--- src/rtl/const_mul_sub_pkg.sv ---
// Shared helpers for the constant multiply/subtract pipeline.
// Saturation is enabled with CONST_MUL_SUB_SAT_EN.
package const_mul_sub_pkg;

   localparam int K_MIN    = 0;
   localparam int K_MAX    = 255;
   localparam int IN_W_MIN = 2;
   localparam int MAX_W    = 128;

   typedef logic signed [MAX_W-1:0] wide_t;

   typedef struct packed {
      logic  sat;
      wide_t val;
   } sat_res_t;

   function automatic int int_w(input int in_w);
      return in_w + 10;
   endfunction

   function automatic sat_res_t sat_to_width(input wide_t v,
                                             input int    ow);
      sat_res_t r;
      wide_t    hi;
      wide_t    lo;
      hi    = (wide_t'(1) <<< (ow - 1)) - wide_t'(1);
      lo    = -hi - wide_t'(1);
      r.sat = 1'b0;
      r.val = v;
      if (v > hi) begin
         r.sat = 1'b1;
         r.val = hi;
      end else if (v < lo) begin
         r.sat = 1'b1;
         r.val = lo;
      end
      return r;
   endfunction

endpackage

--- src/rtl/const_mul_sub_pipe_shift_add_const.sv ---
// Combinational K*x built from shifted copies of x.
// One adder term per set bit of the 8-bit constant.
module shift_add_const
   import const_mul_sub_pkg::*;
#(
   parameter int IN_W  = 33,
   parameter int INT_W = 43,
   parameter int K     = 13
) (
   input  logic signed [IN_W-1:0]  x_i,
   output logic signed [INT_W-1:0] p_o
);

   localparam logic [7:0] KB = 8'(K);

   logic signed [INT_W-1:0] xe;
   logic signed [INT_W-1:0] sum [9];

   assign xe     = INT_W'(x_i);
   assign sum[0] = '0;

   for (genvar i = 0; i < 8; i++) begin : g_bit
      if (KB[i]) begin : g_on
         assign sum[i+1] = sum[i] + (xe <<< i);
      end else begin : g_off
         assign sum[i+1] = sum[i];
      end
   end

   assign p_o = sum[8];

endmodule

--- src/rtl/const_mul_sub_pipe.sv ---
// Two-stage K_MUL*x and b-K_SUB*x pipeline with valid/ready.
// Optional clamping via CONST_MUL_SUB_SAT_EN.
module const_mul_sub_pipe
   import const_mul_sub_pkg::*;
#(
   parameter int IN_W  = 33,
   parameter int OUT_W = 37,
   parameter int K_MUL = 13,
   parameter int K_SUB = 6
) (
   input  logic                    clk,
   input  logic                    rst,
   input  logic                    in_valid,
   output logic                    in_ready,
   input  logic signed [IN_W-1:0]  x_i,
   input  logic signed [IN_W-1:0]  b_i,
   output logic                    out_valid,
   input  logic                    out_ready,
   output logic signed [OUT_W-1:0] mul_o,
   output logic signed [OUT_W-1:0] minus_o,
   output logic                    sat_o
);

   localparam int INT_W = int_w(IN_W);

   if (K_MUL < K_MIN || K_MUL > K_MAX ||
       K_SUB < K_MIN || K_SUB > K_MAX ||
       IN_W < IN_W_MIN || OUT_W > MAX_W ||
       INT_W > MAX_W) begin : g_param_err
      $error("const_mul_sub_pipe: parameter out of range");
   end

   logic s1_valid_q, s1_valid_d;
   logic s2_valid_q, s2_valid_d;
   logic s1_load, s2_load;

   logic signed [INT_W-1:0] px_q, px_d;
   logic signed [INT_W-1:0] qx_q, qx_d;
   logic signed [INT_W-1:0] b_q, b_d;
   logic signed [INT_W-1:0] diff;

   logic signed [OUT_W-1:0] mul_q, mul_d;
   logic signed [OUT_W-1:0] minus_q, minus_d;

   assign s2_load  = s1_valid_q && (!s2_valid_q || out_ready);
   assign in_ready = !s1_valid_q || s2_load;
   assign s1_load  = in_valid && in_ready;

   assign s1_valid_d = s1_load ? 1'b1 :
                       (s2_load ? 1'b0 : s1_valid_q);
   assign s2_valid_d = s2_load ? 1'b1 :
                       (out_ready ? 1'b0 : s2_valid_q);

   shift_add_const #(
      .IN_W  (IN_W),
      .INT_W (INT_W),
      .K     (K_MUL)
   ) u_mul (
      .x_i (x_i),
      .p_o (px_d)
   );

   shift_add_const #(
      .IN_W  (IN_W),
      .INT_W (INT_W),
      .K     (K_SUB)
   ) u_sub (
      .x_i (x_i),
      .p_o (qx_d)
   );

   assign b_d  = INT_W'(b_i);
   assign diff = b_q - qx_q;

`ifdef CONST_MUL_SUB_SAT_EN
   sat_res_t mul_r, min_r;
   logic     sat_q, sat_d;

   always_comb begin
      mul_r = sat_to_width(wide_t'(px_q), OUT_W);
      min_r = sat_to_width(wide_t'(diff), OUT_W);
   end

   assign mul_d   = OUT_W'(mul_r.val);
   assign minus_d = OUT_W'(min_r.val);
   assign sat_d   = mul_r.sat | min_r.sat;

   always_ff @(posedge clk or posedge rst) begin
      if (rst) begin
         sat_q <= 1'b0;
      end else if (s2_load) begin
         sat_q <= sat_d;
      end
   end

   assign sat_o = sat_q;
`else
   // Wrap: keep the two's-complement low OUT_W bits.
   assign mul_d   = OUT_W'(px_q);
   assign minus_d = OUT_W'(diff);
   assign sat_o   = 1'b0;
`endif

   always_ff @(posedge clk or posedge rst) begin
      if (rst) begin
         s1_valid_q <= 1'b0;
         s2_valid_q <= 1'b0;
         px_q       <= '0;
         qx_q       <= '0;
         b_q        <= '0;
         mul_q      <= '0;
         minus_q    <= '0;
      end else begin
         s1_valid_q <= s1_valid_d;
         s2_valid_q <= s2_valid_d;
         if (s1_load) begin
            px_q <= px_d;
            qx_q <= qx_d;
            b_q  <= b_d;
         end
         if (s2_load) begin
            mul_q   <= mul_d;
            minus_q <= minus_d;
         end
      end
   end

   assign out_valid = s2_valid_q;
   assign mul_o     = mul_q;
   assign minus_o   = minus_q;

endmodule

--- config.mk ---
export PLATFORM = asap7
export DESIGN_NAME = const_mul_sub_pipe
export DESIGN_NICKNAME = d
export VERILOG_FILES = /design/src/rtl/const_mul_sub_pkg.sv /design/src/rtl/const_mul_sub_pipe_shift_add_const.sv /design/src/rtl/const_mul_sub_pipe.sv
export SDC_FILE = /design/constraint.sdc
export NUM_CORES = 1
export LEC_CHECK = 0
export BUFFER_PORTS_ARGS = -buffer_cell BUFx3_ASAP7_75t_R
export CORE_MARGIN = 1.2
export CORE_UTILIZATION = 57
export CORNER = TC
export CTS_BUF_LIST = BUFx8_ASAP7_75t_R
export CTS_CLUSTER_DIAMETER = 10
export CTS_CLUSTER_SIZE = 14
export DETAILED_ROUTE_END_ITERATION = 6
export PLACE_DENSITY = 0.89
export SETUP_SLACK_MARGIN = 30.0
export SLEW_MARGIN = 20
export SYNTH_ARGS = -nofsm -noshare
export SYNTH_HDL_FRONTEND = slang
export SYNTH_HIERARCHICAL = 1
export SYNTH_MINIMUM_KEEP_SIZE = 0
export SYNTH_SLANG_ARGS = --single-unit
export TNS_END_PERCENT = 100
--- constraint.sdc ---
# times in ps, capacitances in fF
create_clock -name clk -period 640 [get_ports clk]
set_clock_uncertainty 5 [all_clocks]
set_input_delay 32 -clock clk [delete_from_list [all_inputs] [get_ports clk]]
set_output_delay 32 -clock clk [all_outputs]
set_load 5 [all_outputs]
==> report_table.html, run 1 <==
<table>
<tr><th>Metric</th><th>Value</th></tr>
<tr><th colspan="2">Placed design</th></tr>
<tr><td>Post-Place Setup Slack</td><td>115.6 ps</td></tr>
<tr><td>Detailed placer's ending HPWL</td><td>3708 um</td></tr>
<tr><td>Buffers on Ports</td><td>145</td></tr>
<tr><td>Last weighted congestion value of the routability-driven placer</td><td>0.5901</td></tr>
<tr><th colspan="2">Cells and area</th></tr>
<tr><td>Footprint of the flip-flops and latches</td><td>69.37 um2</td></tr>
<tr><td>Fraction of layout cells with a size suffix above 1</td><td>43.29%</td></tr>
<tr><td>Antenna Cells</td><td>0</td></tr>
<tr><td>Multi-input logic area</td><td>149.4 um2</td></tr>
<tr><td>Layout net count</td><td>2,251</td></tr>
<tr><td>Area added between synthesis and finish</td><td>13.00%</td></tr>
<tr><td>Most frequent cells in the layout</td><td>OA21x2 (207), INVx1 (197), DFFASRHQNx1 (183), TIEHIx1 (183), AO21x1 (170)</td></tr>
<tr><td>Most common cell after layout, fill and taps aside</td><td>OA21x2</td></tr>
<tr><td># fillers</td><td>1,955</td></tr>
<tr><th colspan="2">Timing</th></tr>
<tr><td>Worst slew margin relative to its limit</td><td>34.65%</td></tr>
<tr><td>Worst Slack Setup Final</td><td>172.8 ps</td></tr>
<tr><td>Final critical path time including I/O delays and setup</td><td>467.2 ps</td></tr>
<tr><td>RSZ-0062 raised after global routing</td><td>no</td></tr>
<tr><td>Timing-limited maximum frequency</td><td>2140 MHz</td></tr>
<tr><td>Post-route clock period utilization</td><td>73.01%</td></tr>
<tr><td>Fin. Hold Viols</td><td>0</td></tr>
<tr><td>Measured slew at the worst slew-check pin</td><td>209.1 ps</td></tr>
<tr><td>Final setup violation count</td><td>0</td></tr>
<tr><td>Setup TNS</td><td>0 ps</td></tr>
<tr><td>Count of pins over their slew limit</td><td>0</td></tr>
<tr><th colspan="2">Clock network</th></tr>
<tr><td>Number of clock buffers inserted by TritonCTS</td><td>17</td></tr>
<tr><td>Sink Count</td><td>183</td></tr>
<tr><td>Clock-pin slew reported for the worst setup and hold paths after clock tree synthesis</td><td>21 ps</td></tr>
<tr><td>H-tree levels</td><td>4</td></tr>
<tr><td>Worst skew pair latency</td><td>69 ps</td></tr>
<tr><td>Post-CTS Setup Repair Bufs</td><td>0</td></tr>
<tr><td>Buffer type at the clock tree root</td><td>BUFx8</td></tr>
<tr><td>Post_cts resized</td><td>0</td></tr>
<tr><td>Number of buffers inserted by hold repair at cts</td><td>73</td></tr>
<tr><td>CTS tree</td><td>built</td></tr>
<tr><td>Longest Clk Path Bufs</td><td>2</td></tr>
<tr><th colspan="2">Routing</th></tr>
<tr><td>Total wire length after detailed routing</td><td>4869 um</td></tr>
<tr><td>Total iterations of the first detailed-routing run</td><td>4</td></tr>
<tr><td>Routed Antenna Nets</td><td>0</td></tr>
<tr><td>Vias per inst</td><td>7.579</td></tr>
<tr><td>Total via count after detailed routing</td><td>17.49k</td></tr>
<tr><td>Number of design rule violations left after detail routing</td><td>0</td></tr>
<tr><td>Average wire per cell in the routed design</td><td>2.110 um</td></tr>
<tr><td>Number of design-rule violations left by the first detailed-router iteration</td><td>450</td></tr>
<tr><th colspan="2">Power</th></tr>
<tr><td>Static leakage</td><td>185.5 nW</td></tr>
<tr><td>Post-route total power</td><td>1.867 mW</td></tr>
<tr><td>Total power per unit cell area</td><td>7020 nW/um2</td></tr>
<tr><td>Max rail drop VDD</td><td>2.571 mV</td></tr>
<tr><th colspan="2">Setup path</th></tr>
<tr><td>Required time of the critical path</td><td>683 ps</td></tr>
<tr><td>Maximum fanout count along the critical path</td><td>17</td></tr>
<tr><td>Kind of start point of the critical path</td><td>primary input</td></tr>
<tr><td>Crit path kind</td><td>primary input to flip-flop</td></tr>
<tr><td>CP endpoint kind</td><td>flip-flop</td></tr>
<tr><td>Worst endpoint data arrival time</td><td>510 ps</td></tr>
<tr><th colspan="2">Die</th></tr>
<tr><td>Core Rows</td><td>74</td></tr>
<tr><td>Die outline area</td><td>516.2 um2</td></tr>
<tr><td>Placeable core region</td><td>404.6 um2</td></tr>
<tr><td>I/O Pins</td><td>147</td></tr>
<tr><td>Starting Density</td><td>58.17%</td></tr>
<tr><td>Width of the chip</td><td>22.72 um</td></tr>
<tr><td>Vertical die dimension</td><td>22.72 um</td></tr>
<tr><th colspan="2">Synth</th></tr>
<tr><td>Post-Synthesis Mean Instance Area</td><td>0.1303 um2</td></tr>
<tr><td>Syn Inst Count</td><td>1,807</td></tr>
<tr><td>Synth Cell Area</td><td>235.4 um2</td></tr>
<tr><td>Yosys synthesis warning count</td><td>34</td></tr>
<tr><th colspan="2">Min path</th></tr>
<tr><td>Min-Delay Path Class</td><td>primary input to async pin</td></tr>
<tr><th colspan="2">Global route</th></tr>
<tr><td>Number of global-route vias before repair</td><td>16.01k</td></tr>
<tr><td>Aggregate global-route resource usage</td><td>11.29%</td></tr>
<tr><td>Largest net degree at the start of global routing</td><td>79</td></tr>
<tr><td>Final global-route overflow total</td><td>0</td></tr>
<tr><td>Global-route wire length before repair</td><td>7785 um</td></tr>
<tr><th colspan="2">Flow run</th></tr>
<tr><td>Max-capacitance violation count</td><td>0</td></tr>
<tr><th colspan="2">Run status</th></tr>
<tr><td>Run status</td><td>completed</td></tr>
</table>
-- critical path, cell delays in order --
cell and delay [ps]:
BUFx3 33, FAx1 150, XOR2x2 71, AND2x2 27
AND5x1 42, INVx1 10, OA211x2 38, OAI21x1 24
AO221x1 33, XOR2x1 22, OA21x2 22
-- flip-flops by register name (all words and copies together), names as in the netlist --
name	flops
b_q	33
minus_o	37
s1_valid_q	1
px_q	37
qx_q	37
out_valid	1
mul_o	37
-- metal layers --
| metal | GRT usage, % | routed length [um] | vias to the layer above |
|---|---|---|---|
| M5 | 2.137 | 123 | 0 |
| M4 | 2.644 | 527 | 123 |
| M3 | 23.78 | 2497 | 1206 |
| M2 | 26.35 | 1720 | 9596 |
| M1 | - | - | 6567 |
| M6 | 0 | 0 | 0 |
| M7 | 0 | 0 | - |
-- worst paths after layout --
path | depth (start not counted) | slack (ps) | to | startpoint
worst max register to register | 10 | 247 | minus_o[34] | qx_q[0]
worst max-delay path | 11 | 173 | px_q[32] | x_i[8]
max in group asynchronous | 4 | 458 | mul_o[32] | rst
min in group clk | 3 | 8 | px_q[36] | x_i[32]
worst min-delay path | 3 | 3 | minus_o[3] | rst
worst min register to register | 1 | 61 | minus_o[18] | minus_o[18]
-- report_power, final --
group / total, mW / internal (mW) / switching, mW
logic: 1.08 / 0.544 / 0.531
clock network: 0.246 / 0.109 / 0.138
registers: 0.546 / 0.469 / 0.0770
-- layout make-up --
cell class | instances | area share (%)
Timing Repair Buffer | 233 | 7.527
Multi-Input combinational cell | 1325 | 56.18
Tie cell | 185 | 3.042
Clock buffer | 18 | 1.184
Tap cell | 148 | 1.623
Sequential cell | 183 | 26.08
Inverter | 203 | 3.388
Clock inverter | 13 | 0.9758
-- stage by stage --
stage | utilization, % | hold slack [ps] | instance area, um2 | instances
3_3_place_gp | 62.89 | 41.22 | 254.5 | 2203
3_5_place_dp | 62.89 | 42.13 | 254.5 | 2203
4_1_cts | 65.63 | 6.570 | 265.5 | 2307
2_1_floorplan | - | 23.77 | 243.3 | 1989
6_report | 65.74 | 2.611 | 266.0 | 2308
5_1_grt | 65.74 | 5.238 | 266.0 | 2308
(Power assumes the default switching activity.)
==> inputs of run 2 (changes only) <==
Settings changed: ABC_AREA set to 1, PLACE_DENSITY 0.89 to 0.92.
Clock period 640 ps to 380 ps, I/O delays scaled along.
==> run 2 against run 1 <==
Effect of this change: non-clock buffer count is 104 higher; global-route usage is 1.5 points higher; final area grew 16%; synthesized cell count grew 21%; sequential share of layout area is 3.6 points lower; final cell count up 23%; hold slack got worse by 0.40 ps; total power increased by 90%; die area rose by 12%; count of clock-buffer cells in the layout shrank 1.
==> report_table.html, run 2 <==
<table>
<tr><th>Metric</th><th>Value</th></tr>
<tr><th colspan="2">Run status</th></tr>
<tr><td>Run status</td><td>completed</td></tr>
<tr><th colspan="2">Routing</th></tr>
<tr><td>Vias per inst</td><td>6.976 (-7.9%)</td></tr>
<tr><td>Total wire length after detailed routing</td><td>6137 um (+26%)</td></tr>
<tr><td>Total via count after detailed routing</td><td>19.79k (+13%)</td></tr>
<tr><td>Total iterations of the first detailed-routing run</td><td>4 (unchanged)</td></tr>
<tr><td>Routed Antenna Nets</td><td>0 (unchanged)</td></tr>
<tr><td>Wl on M2</td><td>2049 um (+19%)</td></tr>
<tr><td>Number of design-rule violations left by the first detailed-router iteration</td><td>322 (-28%)</td></tr>
<tr><td>M4 wire len</td><td>607 um (+15%)</td></tr>
<tr><td>Average wire per cell in the routed design</td><td>2.163 um (+2.5%)</td></tr>
<tr><td>Number of design rule violations left after detail routing</td><td>0 (unchanged)</td></tr>
<tr><td>M3 Routed Length</td><td>3237 um (+30%)</td></tr>
<tr><th colspan="2">Power</th></tr>
<tr><td>Power share of the clock group</td><td>11.5% (-1.7 points)</td></tr>
<tr><td>Static leakage</td><td>203.7 nW (+9.8%)</td></tr>
<tr><td>Post-route total power</td><td>3.540 mW (+90%)</td></tr>
<tr><td>Gate power share</td><td>62.9% (+5.3 points)</td></tr>
<tr><td>Portion of total power attributed to sequential cells</td><td>25.6% (-3.6 points)</td></tr>
<tr><td>Total power per unit cell area</td><td>11,450 nW/um2 (+63%)</td></tr>
<tr><td>Max rail drop VDD</td><td>9.785 mV (+280%)</td></tr>
<tr><td>Switching part of the total power</td><td>47.20% (+7.3 points)</td></tr>
<tr><td>Power Internal</td><td>1.869 mW (+67%)</td></tr>
<tr><td>Sw power</td><td>1.671 mW (+120%)</td></tr>
<tr><th colspan="2">Setup path</th></tr>
<tr><td>Worst endpoint data arrival time</td><td>385 ps (-125 ps)</td></tr>
<tr><td>Crit path kind</td><td>flip-flop to flip-flop</td></tr>
<tr><td>Slowest Stage Delay on Critical Path</td><td>93 ps (-57 ps)</td></tr>
<tr><td>Crit-path cells</td><td>XOR2x1, NOR2x1, NAND3x1, AOI21x1, OAI21x1, AOI21x1, INVx1, AOI21x1, NOR2x1, OAI21x1</td></tr>
<tr><td>Master of the slowest instance on the critical path</td><td>DFFASRHQNx1</td></tr>
<tr><td>Kind of start point of the critical path</td><td>flip-flop</td></tr>
<tr><td>CP endpoint kind</td><td>flip-flop</td></tr>
<tr><td>Cell repeated most along the worst path</td><td>AOI21x1</td></tr>
<tr><td>Maximum fanout count along the critical path</td><td>5 (-12)</td></tr>
<tr><td>Required time of the critical path</td><td>422 ps (-261 ps)</td></tr>
<tr><th colspan="2">Global route</th></tr>
<tr><td>Number of global-route vias before repair</td><td>18.58k (+16%)</td></tr>
<tr><td>Largest net degree at the start of global routing</td><td>125 (+58%)</td></tr>
<tr><td>Global-route wire length before repair</td><td>9586 um (+23%)</td></tr>
<tr><td>Aggregate global-route resource usage</td><td>12.77% (+1.5 points)</td></tr>
<tr><td>Final global-route overflow total</td><td>0 (unchanged)</td></tr>
<tr><th colspan="2">Synth</th></tr>
<tr><td>Synth Cell Area</td><td>266.0 um2 (+13%)</td></tr>
<tr><td>Post-Synthesis Mean Instance Area</td><td>0.1220 um2 (-6.3%)</td></tr>
<tr><td>Yosys synthesis warning count</td><td>34 (unchanged)</td></tr>
<tr><td>Syn Inst Count</td><td>2,180 (+21%)</td></tr>
<tr><th colspan="2">Die</th></tr>
<tr><td>Width of the chip</td><td>24.00 um (+5.7%)</td></tr>
<tr><td>Die outline area</td><td>576.2 um2 (+12%)</td></tr>
<tr><td>Vertical die dimension</td><td>24.00 um (+5.7%)</td></tr>
<tr><td>Core Rows</td><td>79 (+6.8%)</td></tr>
<tr><td>Starting Density</td><td>57.89% (-0.28 points)</td></tr>
<tr><td>I/O Pins</td><td>147 (unchanged)</td></tr>
<tr><td>Placeable core region</td><td>459.6 um2 (+14%)</td></tr>
<tr><th colspan="2">Timing</th></tr>
<tr><td>Worst slew margin relative to its limit</td><td>30.30% (-4.4 points)</td></tr>
<tr><td>Post-route clock period utilization</td><td>90.37%</td></tr>
<tr><td>Final critical path time including I/O delays and setup</td><td>343.4 ps</td></tr>
<tr><td>Timing-limited maximum frequency</td><td>2912 MHz</td></tr>
<tr><td>Count of pins over their slew limit</td><td>0 (unchanged)</td></tr>
<tr><td>Measured slew at the worst slew-check pin</td><td>223.0 ps (+13.93 ps)</td></tr>
<tr><td>Final setup violation count</td><td>0 (unchanged)</td></tr>
<tr><td>RSZ-0062 raised after global routing</td><td>yes</td></tr>
<tr><td>Worst Slack Setup Final</td><td>36.59 ps (-136.2 ps)</td></tr>
<tr><td>Fin. Hold Viols</td><td>0 (unchanged)</td></tr>
<tr><td>Setup TNS</td><td>0 ps (unchanged)</td></tr>
<tr><td>Worst slack on hold paths</td><td>2.207 ps (-0.4031 ps)</td></tr>
<tr><th colspan="2">Clock network</th></tr>
<tr><td>Sink Count</td><td>183 (unchanged)</td></tr>
<tr><td>Worst skew pair latency</td><td>70 ps (about the same)</td></tr>
<tr><td>Buffer type at the clock tree root</td><td>BUFx8</td></tr>
<tr><td>H-tree levels</td><td>4 (unchanged)</td></tr>
<tr><td>Clock-pin slew reported for the worst setup and hold paths after clock tree synthesis</td><td>22 ps (+2 ps)</td></tr>
<tr><td>Longest Clk Path Bufs</td><td>2 (unchanged)</td></tr>
<tr><td>Number of clock buffers inserted by TritonCTS</td><td>17 (unchanged)</td></tr>
<tr><td>CTS tree</td><td>built</td></tr>
<tr><th colspan="2">Cells and area</th></tr>
<tr><td>Antenna Cells</td><td>0 (unchanged)</td></tr>
<tr><td>Final cell count without fillers</td><td>2,837 (+23%)</td></tr>
<tr><td>Most frequent cells in the layout</td><td>INVx1 (338), NOR2x1 (334), BUFx3 (215), AO21x1 (207), NAND2x1 (200)</td></tr>
<tr><td>Layout net count</td><td>2,769 (+23%)</td></tr>
<tr><td>Most common cell after layout, fill and taps aside</td><td>INVx1</td></tr>
<tr><td>Post-route core utilization</td><td>67.29% (+1.5 points)</td></tr>
<tr><td>Final std cell area, no fill</td><td>309.2 um2 (+16%)</td></tr>
<tr><td># fillers</td><td>1,985 (+1.5%)</td></tr>
<tr><td>Fraction of layout cells with a size suffix above 1</td><td>28.59% (-15 points)</td></tr>
<tr><td>Area added between synthesis and finish</td><td>16.23%</td></tr>
<tr><th colspan="2">Placed design</th></tr>
<tr><td>Last weighted congestion value of the routability-driven placer</td><td>0.6352 (+7.6%)</td></tr>
<tr><td>Detailed placer's ending HPWL</td><td>4951 um (+34%)</td></tr>
<tr><td>Post-Place Setup Slack</td><td>-32.23 ps (-147.8 ps)</td></tr>
<tr><td>Total instance count after detailed placement</td><td>2,689 (+22%)</td></tr>
<tr><td>Placed cell area</td><td>294.6 um2 (+16%)</td></tr>
<tr><td>Buffers on Ports</td><td>145 (unchanged)</td></tr>
<tr><th colspan="2">Min path</th></tr>
<tr><td>Min-Delay Path Class</td><td>primary input to flip-flop</td></tr>
<tr><th colspan="2">Flow run</th></tr>
<tr><td>Max-capacitance violation count</td><td>0 (unchanged)</td></tr>
</table>
[run 2: timing repair]
action | CTS | global route
pin swaps | 1 | 2
hold endpoints to repair | 81 | 0
hold buffers | 111 | 0
setup buffers | 1 | 3
endpoints found under the setup margin | 8 | 9
gates resized for setup | 0 | 2
[run 2: final timing paths]
check	slack [ps]	to	startpoint	cells after the start
min	2	qx_q[1]	x_i[0]	3
max reg2reg	37	minus_o[26]	qx_q[2]	10
max	37	minus_o[26]	qx_q[2]	10
max in group asynchronous	235	px_q[17]	rst	7
min in group asynchronous	15	px_q[34]	rst	6
min reg2reg	65	mul_o[27]	mul_o[27]	2
[run 2: worst max-delay path, delay by kind of cell (launching register included)]
family	cells	cell delay (ps)
XOR/XNOR	1	43
flip-flops	1	93
AO/OA/AOI/OAI	5	102
AND/OR/NAND/NOR	3	63
buffers and inverters	1	13
[run 2: area by class of cell]
cell class                 instances  area (um2)  share of cell area (%)
multi-input combinational       1573       175.9                   56.89
sequential                       183       69.37                   22.43
clock inverter                    15       2.683                  0.8676
clock buffer                      17       2.974                  0.9619
timing repair buffer             337       28.85                   9.331
tap                              158       4.607                   1.490
tie                              185       8.092                   2.617
inverter                         369       16.72                   5.408
[run 2: metal layers]
| layer | global-route usage (%) | part of all wire (%) |
|---|---|---|
| M2 | 27.85 | 33 |
| M3 | 28.04 | 53 |
| M4 | 2.303 | 9.9 |
| M5 | 3.669 | 3.8 |
| M6 | 0 | 0.033 |
| M7 | 0 | 0.033 |
[run 2: power by group through the flow]
stage | combinational (mW) | clock, mW | sequential (mW)
floorplan | 1.78 | 0 | 0.889
global placement | 2.14 | 0 | 0.910
detailed placement | 2.17 | 0 | 0.915
CTS | 2.21 | 0.403 | 0.901
global route | 2.32 | 0.425 | 0.913
finish | 2.23 | 0.408 | 0.906
==> inputs of run 3 (changes only) <==
Settings changed: BUFFER_PORTS_ARGS -buffer_cell BUFx3_ASAP7_75t_R to -buffer_cell BUFx2_ASAP7_75t_R.
==> run 3 against run 2 <==
Effect of this change: non-clock buffer count rose by 7; total power fell by 1.3%; utilization fell by 0.55 points; hold slack improved by 1.7 ps; register-to-register slack got worse by 2 ps; fmax fell by 0.48%; via count rose by 1.2%; critical path depth fell by 1; largest cell class unchanged.
==> report_table.html, run 3 (synthesis gave the netlist of run 2 again) <==
<table>
<tr><th>Metric</th><th>Value</th></tr>
<tr><th colspan="2">Timing</th></tr>
<tr><td>Final critical path time including I/O delays and setup</td><td>345.1 ps (+1.654 ps)</td></tr>
<tr><td>Worst slew margin relative to its limit</td><td>14.52% (-16 points)</td></tr>
<tr><td>Post-route clock period utilization</td><td>90.81% (+0.44 points)</td></tr>
<tr><td>RSZ-0062 raised after global routing</td><td>yes</td></tr>
<tr><td>Measured slew at the worst slew-check pin</td><td>273.5 ps (+50.51 ps)</td></tr>
<tr><td>Final setup violation count</td><td>0 (unchanged)</td></tr>
<tr><td>Count of pins over their slew limit</td><td>0 (unchanged)</td></tr>
<tr><td>Fin. Hold Viols</td><td>0 (unchanged)</td></tr>
<tr><td>Timing-limited maximum frequency</td><td>2898 MHz (-0.48%)</td></tr>
<tr><td>Worst Slack Setup Final</td><td>34.94 ps (-1.654 ps)</td></tr>
<tr><td>Setup TNS</td><td>0 ps (unchanged)</td></tr>
<tr><th colspan="2">Cells and area</th></tr>
<tr><td>Antenna Cells</td><td>0 (unchanged)</td></tr>
<tr><td>Final std cell area, no fill</td><td>306.7 um2 (-0.82%)</td></tr>
<tr><td>Fraction of layout cells with a size suffix above 1</td><td>28.75% (+0.16 points)</td></tr>
<tr><td>Post-route core utilization</td><td>66.74% (-0.55 points)</td></tr>
<tr><td>Most frequent cells in the layout</td><td>INVx1 (337), NOR2x1 (335), BUFx2 (249), AO21x1 (207), NAND2x1 (200)</td></tr>
<tr><td>Area added between synthesis and finish</td><td>15.28%</td></tr>
<tr><td>Most common cell after layout, fill and taps aside</td><td>INVx1</td></tr>
<tr><td># fillers</td><td>1,996 (+0.55%)</td></tr>
<tr><td>Layout net count</td><td>2,776 (+0.25%)</td></tr>
<tr><th colspan="2">Power</th></tr>
<tr><td>Portion of total power attributed to sequential cells</td><td>25.9% (+0.3 points)</td></tr>
<tr><td>Sw power</td><td>1.655 mW (-0.97%)</td></tr>
<tr><td>Gate power share</td><td>62.4% (-0.5 points)</td></tr>
<tr><td>Power share of the clock group</td><td>11.6% (about the same)</td></tr>
<tr><td>Static leakage</td><td>199.0 nW (-2.3%)</td></tr>
<tr><td>Total power per unit cell area</td><td>11,400 nW/um2 (-0.45%)</td></tr>
<tr><td>Post-route total power</td><td>3.496 mW (-1.3%)</td></tr>
<tr><td>Power Internal</td><td>1.840 mW (-1.5%)</td></tr>
<tr><td>Switching part of the total power</td><td>47.34% (+0.14 points)</td></tr>
<tr><td>Max rail drop VDD</td><td>8.450 mV (-14%)</td></tr>
<tr><th colspan="2">Clock network</th></tr>
<tr><td>Buffer type at the clock tree root</td><td>BUFx8</td></tr>
<tr><td>Longest Clk Path Bufs</td><td>2 (unchanged)</td></tr>
<tr><td>Number of clock buffers inserted by TritonCTS</td><td>17 (unchanged)</td></tr>
<tr><td>Clock-pin slew reported for the worst setup and hold paths after clock tree synthesis</td><td>22 ps (about the same)</td></tr>
<tr><td>CTS tree</td><td>built</td></tr>
<tr><td>H-tree levels</td><td>4 (unchanged)</td></tr>
<tr><td>Sink Count</td><td>183 (unchanged)</td></tr>
<tr><td>Worst skew pair latency</td><td>69 ps (about the same)</td></tr>
<tr><th colspan="2">Placed design</th></tr>
<tr><td>Placed cell area</td><td>293.7 um2 (-0.31%)</td></tr>
<tr><td>Post-Place Setup Slack</td><td>-32.93 ps (-0.7051 ps)</td></tr>
<tr><td>Last weighted congestion value of the routability-driven placer</td><td>0.6300 (-0.82%)</td></tr>
<tr><td>Detailed placer's ending HPWL</td><td>4917 um (-0.70%)</td></tr>
<tr><td>Buffers on Ports</td><td>145 (unchanged)</td></tr>
<tr><th colspan="2">Routing</th></tr>
<tr><td>Average wire per cell in the routed design</td><td>2.191 um (+1.3%)</td></tr>
<tr><td>Routed Antenna Nets</td><td>0 (unchanged)</td></tr>
<tr><td>M4 wire len</td><td>663 um (+9.2%)</td></tr>
<tr><td>Total via count after detailed routing</td><td>20.03k (+1.2%)</td></tr>
<tr><td>Total iterations of the first detailed-routing run</td><td>4 (unchanged)</td></tr>
<tr><td>Total wire length after detailed routing</td><td>6228 um (+1.5%)</td></tr>
<tr><td>Wl on M2</td><td>2041 um (-0.39%)</td></tr>
<tr><td>Number of design-rule violations left by the first detailed-router iteration</td><td>412 (+28%)</td></tr>
<tr><td>Vias per inst</td><td>7.044 (+0.96%)</td></tr>
<tr><td>Number of design rule violations left after detail routing</td><td>0 (unchanged)</td></tr>
<tr><td>M3 Routed Length</td><td>3291 um (+1.7%)</td></tr>
<tr><th colspan="2">Setup path</th></tr>
<tr><td>Worst endpoint data arrival time</td><td>382 ps (-3 ps)</td></tr>
<tr><td>Kind of start point of the critical path</td><td>flip-flop</td></tr>
<tr><td>Crit path kind</td><td>flip-flop to flip-flop</td></tr>
<tr><td>Maximum fanout count along the critical path</td><td>4 (-1)</td></tr>
<tr><td>Required time of the critical path</td><td>417 ps (-4 ps)</td></tr>
<tr><td>Number of cells on the worst reg-to-reg path</td><td>9 (-1)</td></tr>
<tr><td>CP endpoint kind</td><td>flip-flop</td></tr>
<tr><th colspan="2">Die</th></tr>
<tr><td>Starting Density</td><td>57.89% (unchanged)</td></tr>
<tr><td>I/O Pins</td><td>147 (unchanged)</td></tr>
<tr><td>Width of the chip</td><td>24.00 um (unchanged)</td></tr>
<tr><td>Die outline area</td><td>576.2 um2 (unchanged)</td></tr>
<tr><td>Vertical die dimension</td><td>24.00 um (unchanged)</td></tr>
<tr><td>Core Rows</td><td>79 (unchanged)</td></tr>
<tr><td>Placeable core region</td><td>459.6 um2 (unchanged)</td></tr>
<tr><th colspan="2">Global route</th></tr>
<tr><td>Final global-route overflow total</td><td>0 (unchanged)</td></tr>
<tr><td>Global-route wire length before repair</td><td>9626 um (+0.42%)</td></tr>
<tr><td>Number of global-route vias before repair</td><td>18.59k (+0.081%)</td></tr>
<tr><td>Largest net degree at the start of global routing</td><td>128 (+2.4%)</td></tr>
<tr><td>Aggregate global-route resource usage</td><td>12.86% (+0.083 points)</td></tr>
<tr><th colspan="2">Min path</th></tr>
<tr><td>Min-Delay Path Class</td><td>primary input to flip-flop</td></tr>
<tr><td>Worst Hold Path Cells</td><td>4 (+1)</td></tr>
<tr><th colspan="2">Flow run</th></tr>
<tr><td>Max-capacitance violation count</td><td>0 (unchanged)</td></tr>
<tr><th colspan="2">Run status</th></tr>
<tr><td>Run status</td><td>completed</td></tr>
</table>
==> run 3: cell count changes in the layout (fill, tap and decap cells not counted), sizes merged <==
cell / before / now
BUF: 354 / 363
CKINVDC: 6 / 2
INV: 378 / 379
==> run 3: through the flow <==
step,hold WS [ps],cells
floorplan,19.43,2362
global placement,38.77,2702
detailed placement,38.93,2702
CTS,0.3965,2834
global route,1.274,2843
finish,3.893,2843
==> run 3: final timing paths <==
check | start | to | slack (ps)
worst max-delay path | qx_q[3] | minus_o[36] | 35
worst min-delay path | b_i[28] | b_q[28] | 4
worst max register to register | qx_q[3] | minus_o[36] | 35
worst min register to register | mul_o[27] | mul_o[27] | 64
max in group asynchronous | rst | px_q[12] | 227
min in group asynchronous | rst | s1_valid_q | 13
==> run 3: routing by layer <==
metal  GRT usage (%)  share of wire, %
M3             28.24                53
M4             2.396                11
M7                 0                 0
M6                 0                 0
M2             28.24                33
M5             3.375               3.7
==> run 3: what timing repair did <==
action / CTS / global route
cloned: 0 / 0
endpoints found under the setup margin: 9 / 7
pin swaps: 1 / 1
endpoints found under the hold margin: 92 / 14
hold buffers: 99 / 5
setup buffers: 2 / 4
resized for setup: 0 / 1
==> run 3: worst max-delay path, cell delays in order (launching register included) <==
cell,delay (ps)
DFFASRHQNx1,89
XOR2x2,55
NOR2x1,23
AOI21x1,23
NOR2x1,16
OAI21x1,20
OAI21x1,22
AOI21x1,20
XOR2x2,30
OAI21x1,12
==> run 3: final cells by class <==
type / count / area, um2 / area share, %
flip-flops and latches: 183 / 69.37 / 22.62
multi-input cells: 1573 / 175.9 / 57.34
tie cells: 185 / 8.092 / 2.638
inverters: 369 / 16.72 / 5.453
clock buffers: 19 / 3.324 / 1.084
well taps: 158 / 4.607 / 1.502
repair buffers: 344 / 27.16 / 8.856
clock inverters: 12 / 1.560 / 0.5087
==> run 3: power groups by stage <==
stage,sequential [mW],clock (mW),combinational [mW]
floorplan,0.889,0,1.78
global placement,0.908,0,2.10
detailed placement,0.913,0,2.13
CTS,0.900,0.403,2.16
global route,0.914,0.425,2.27
finish,0.906,0.407,2.18
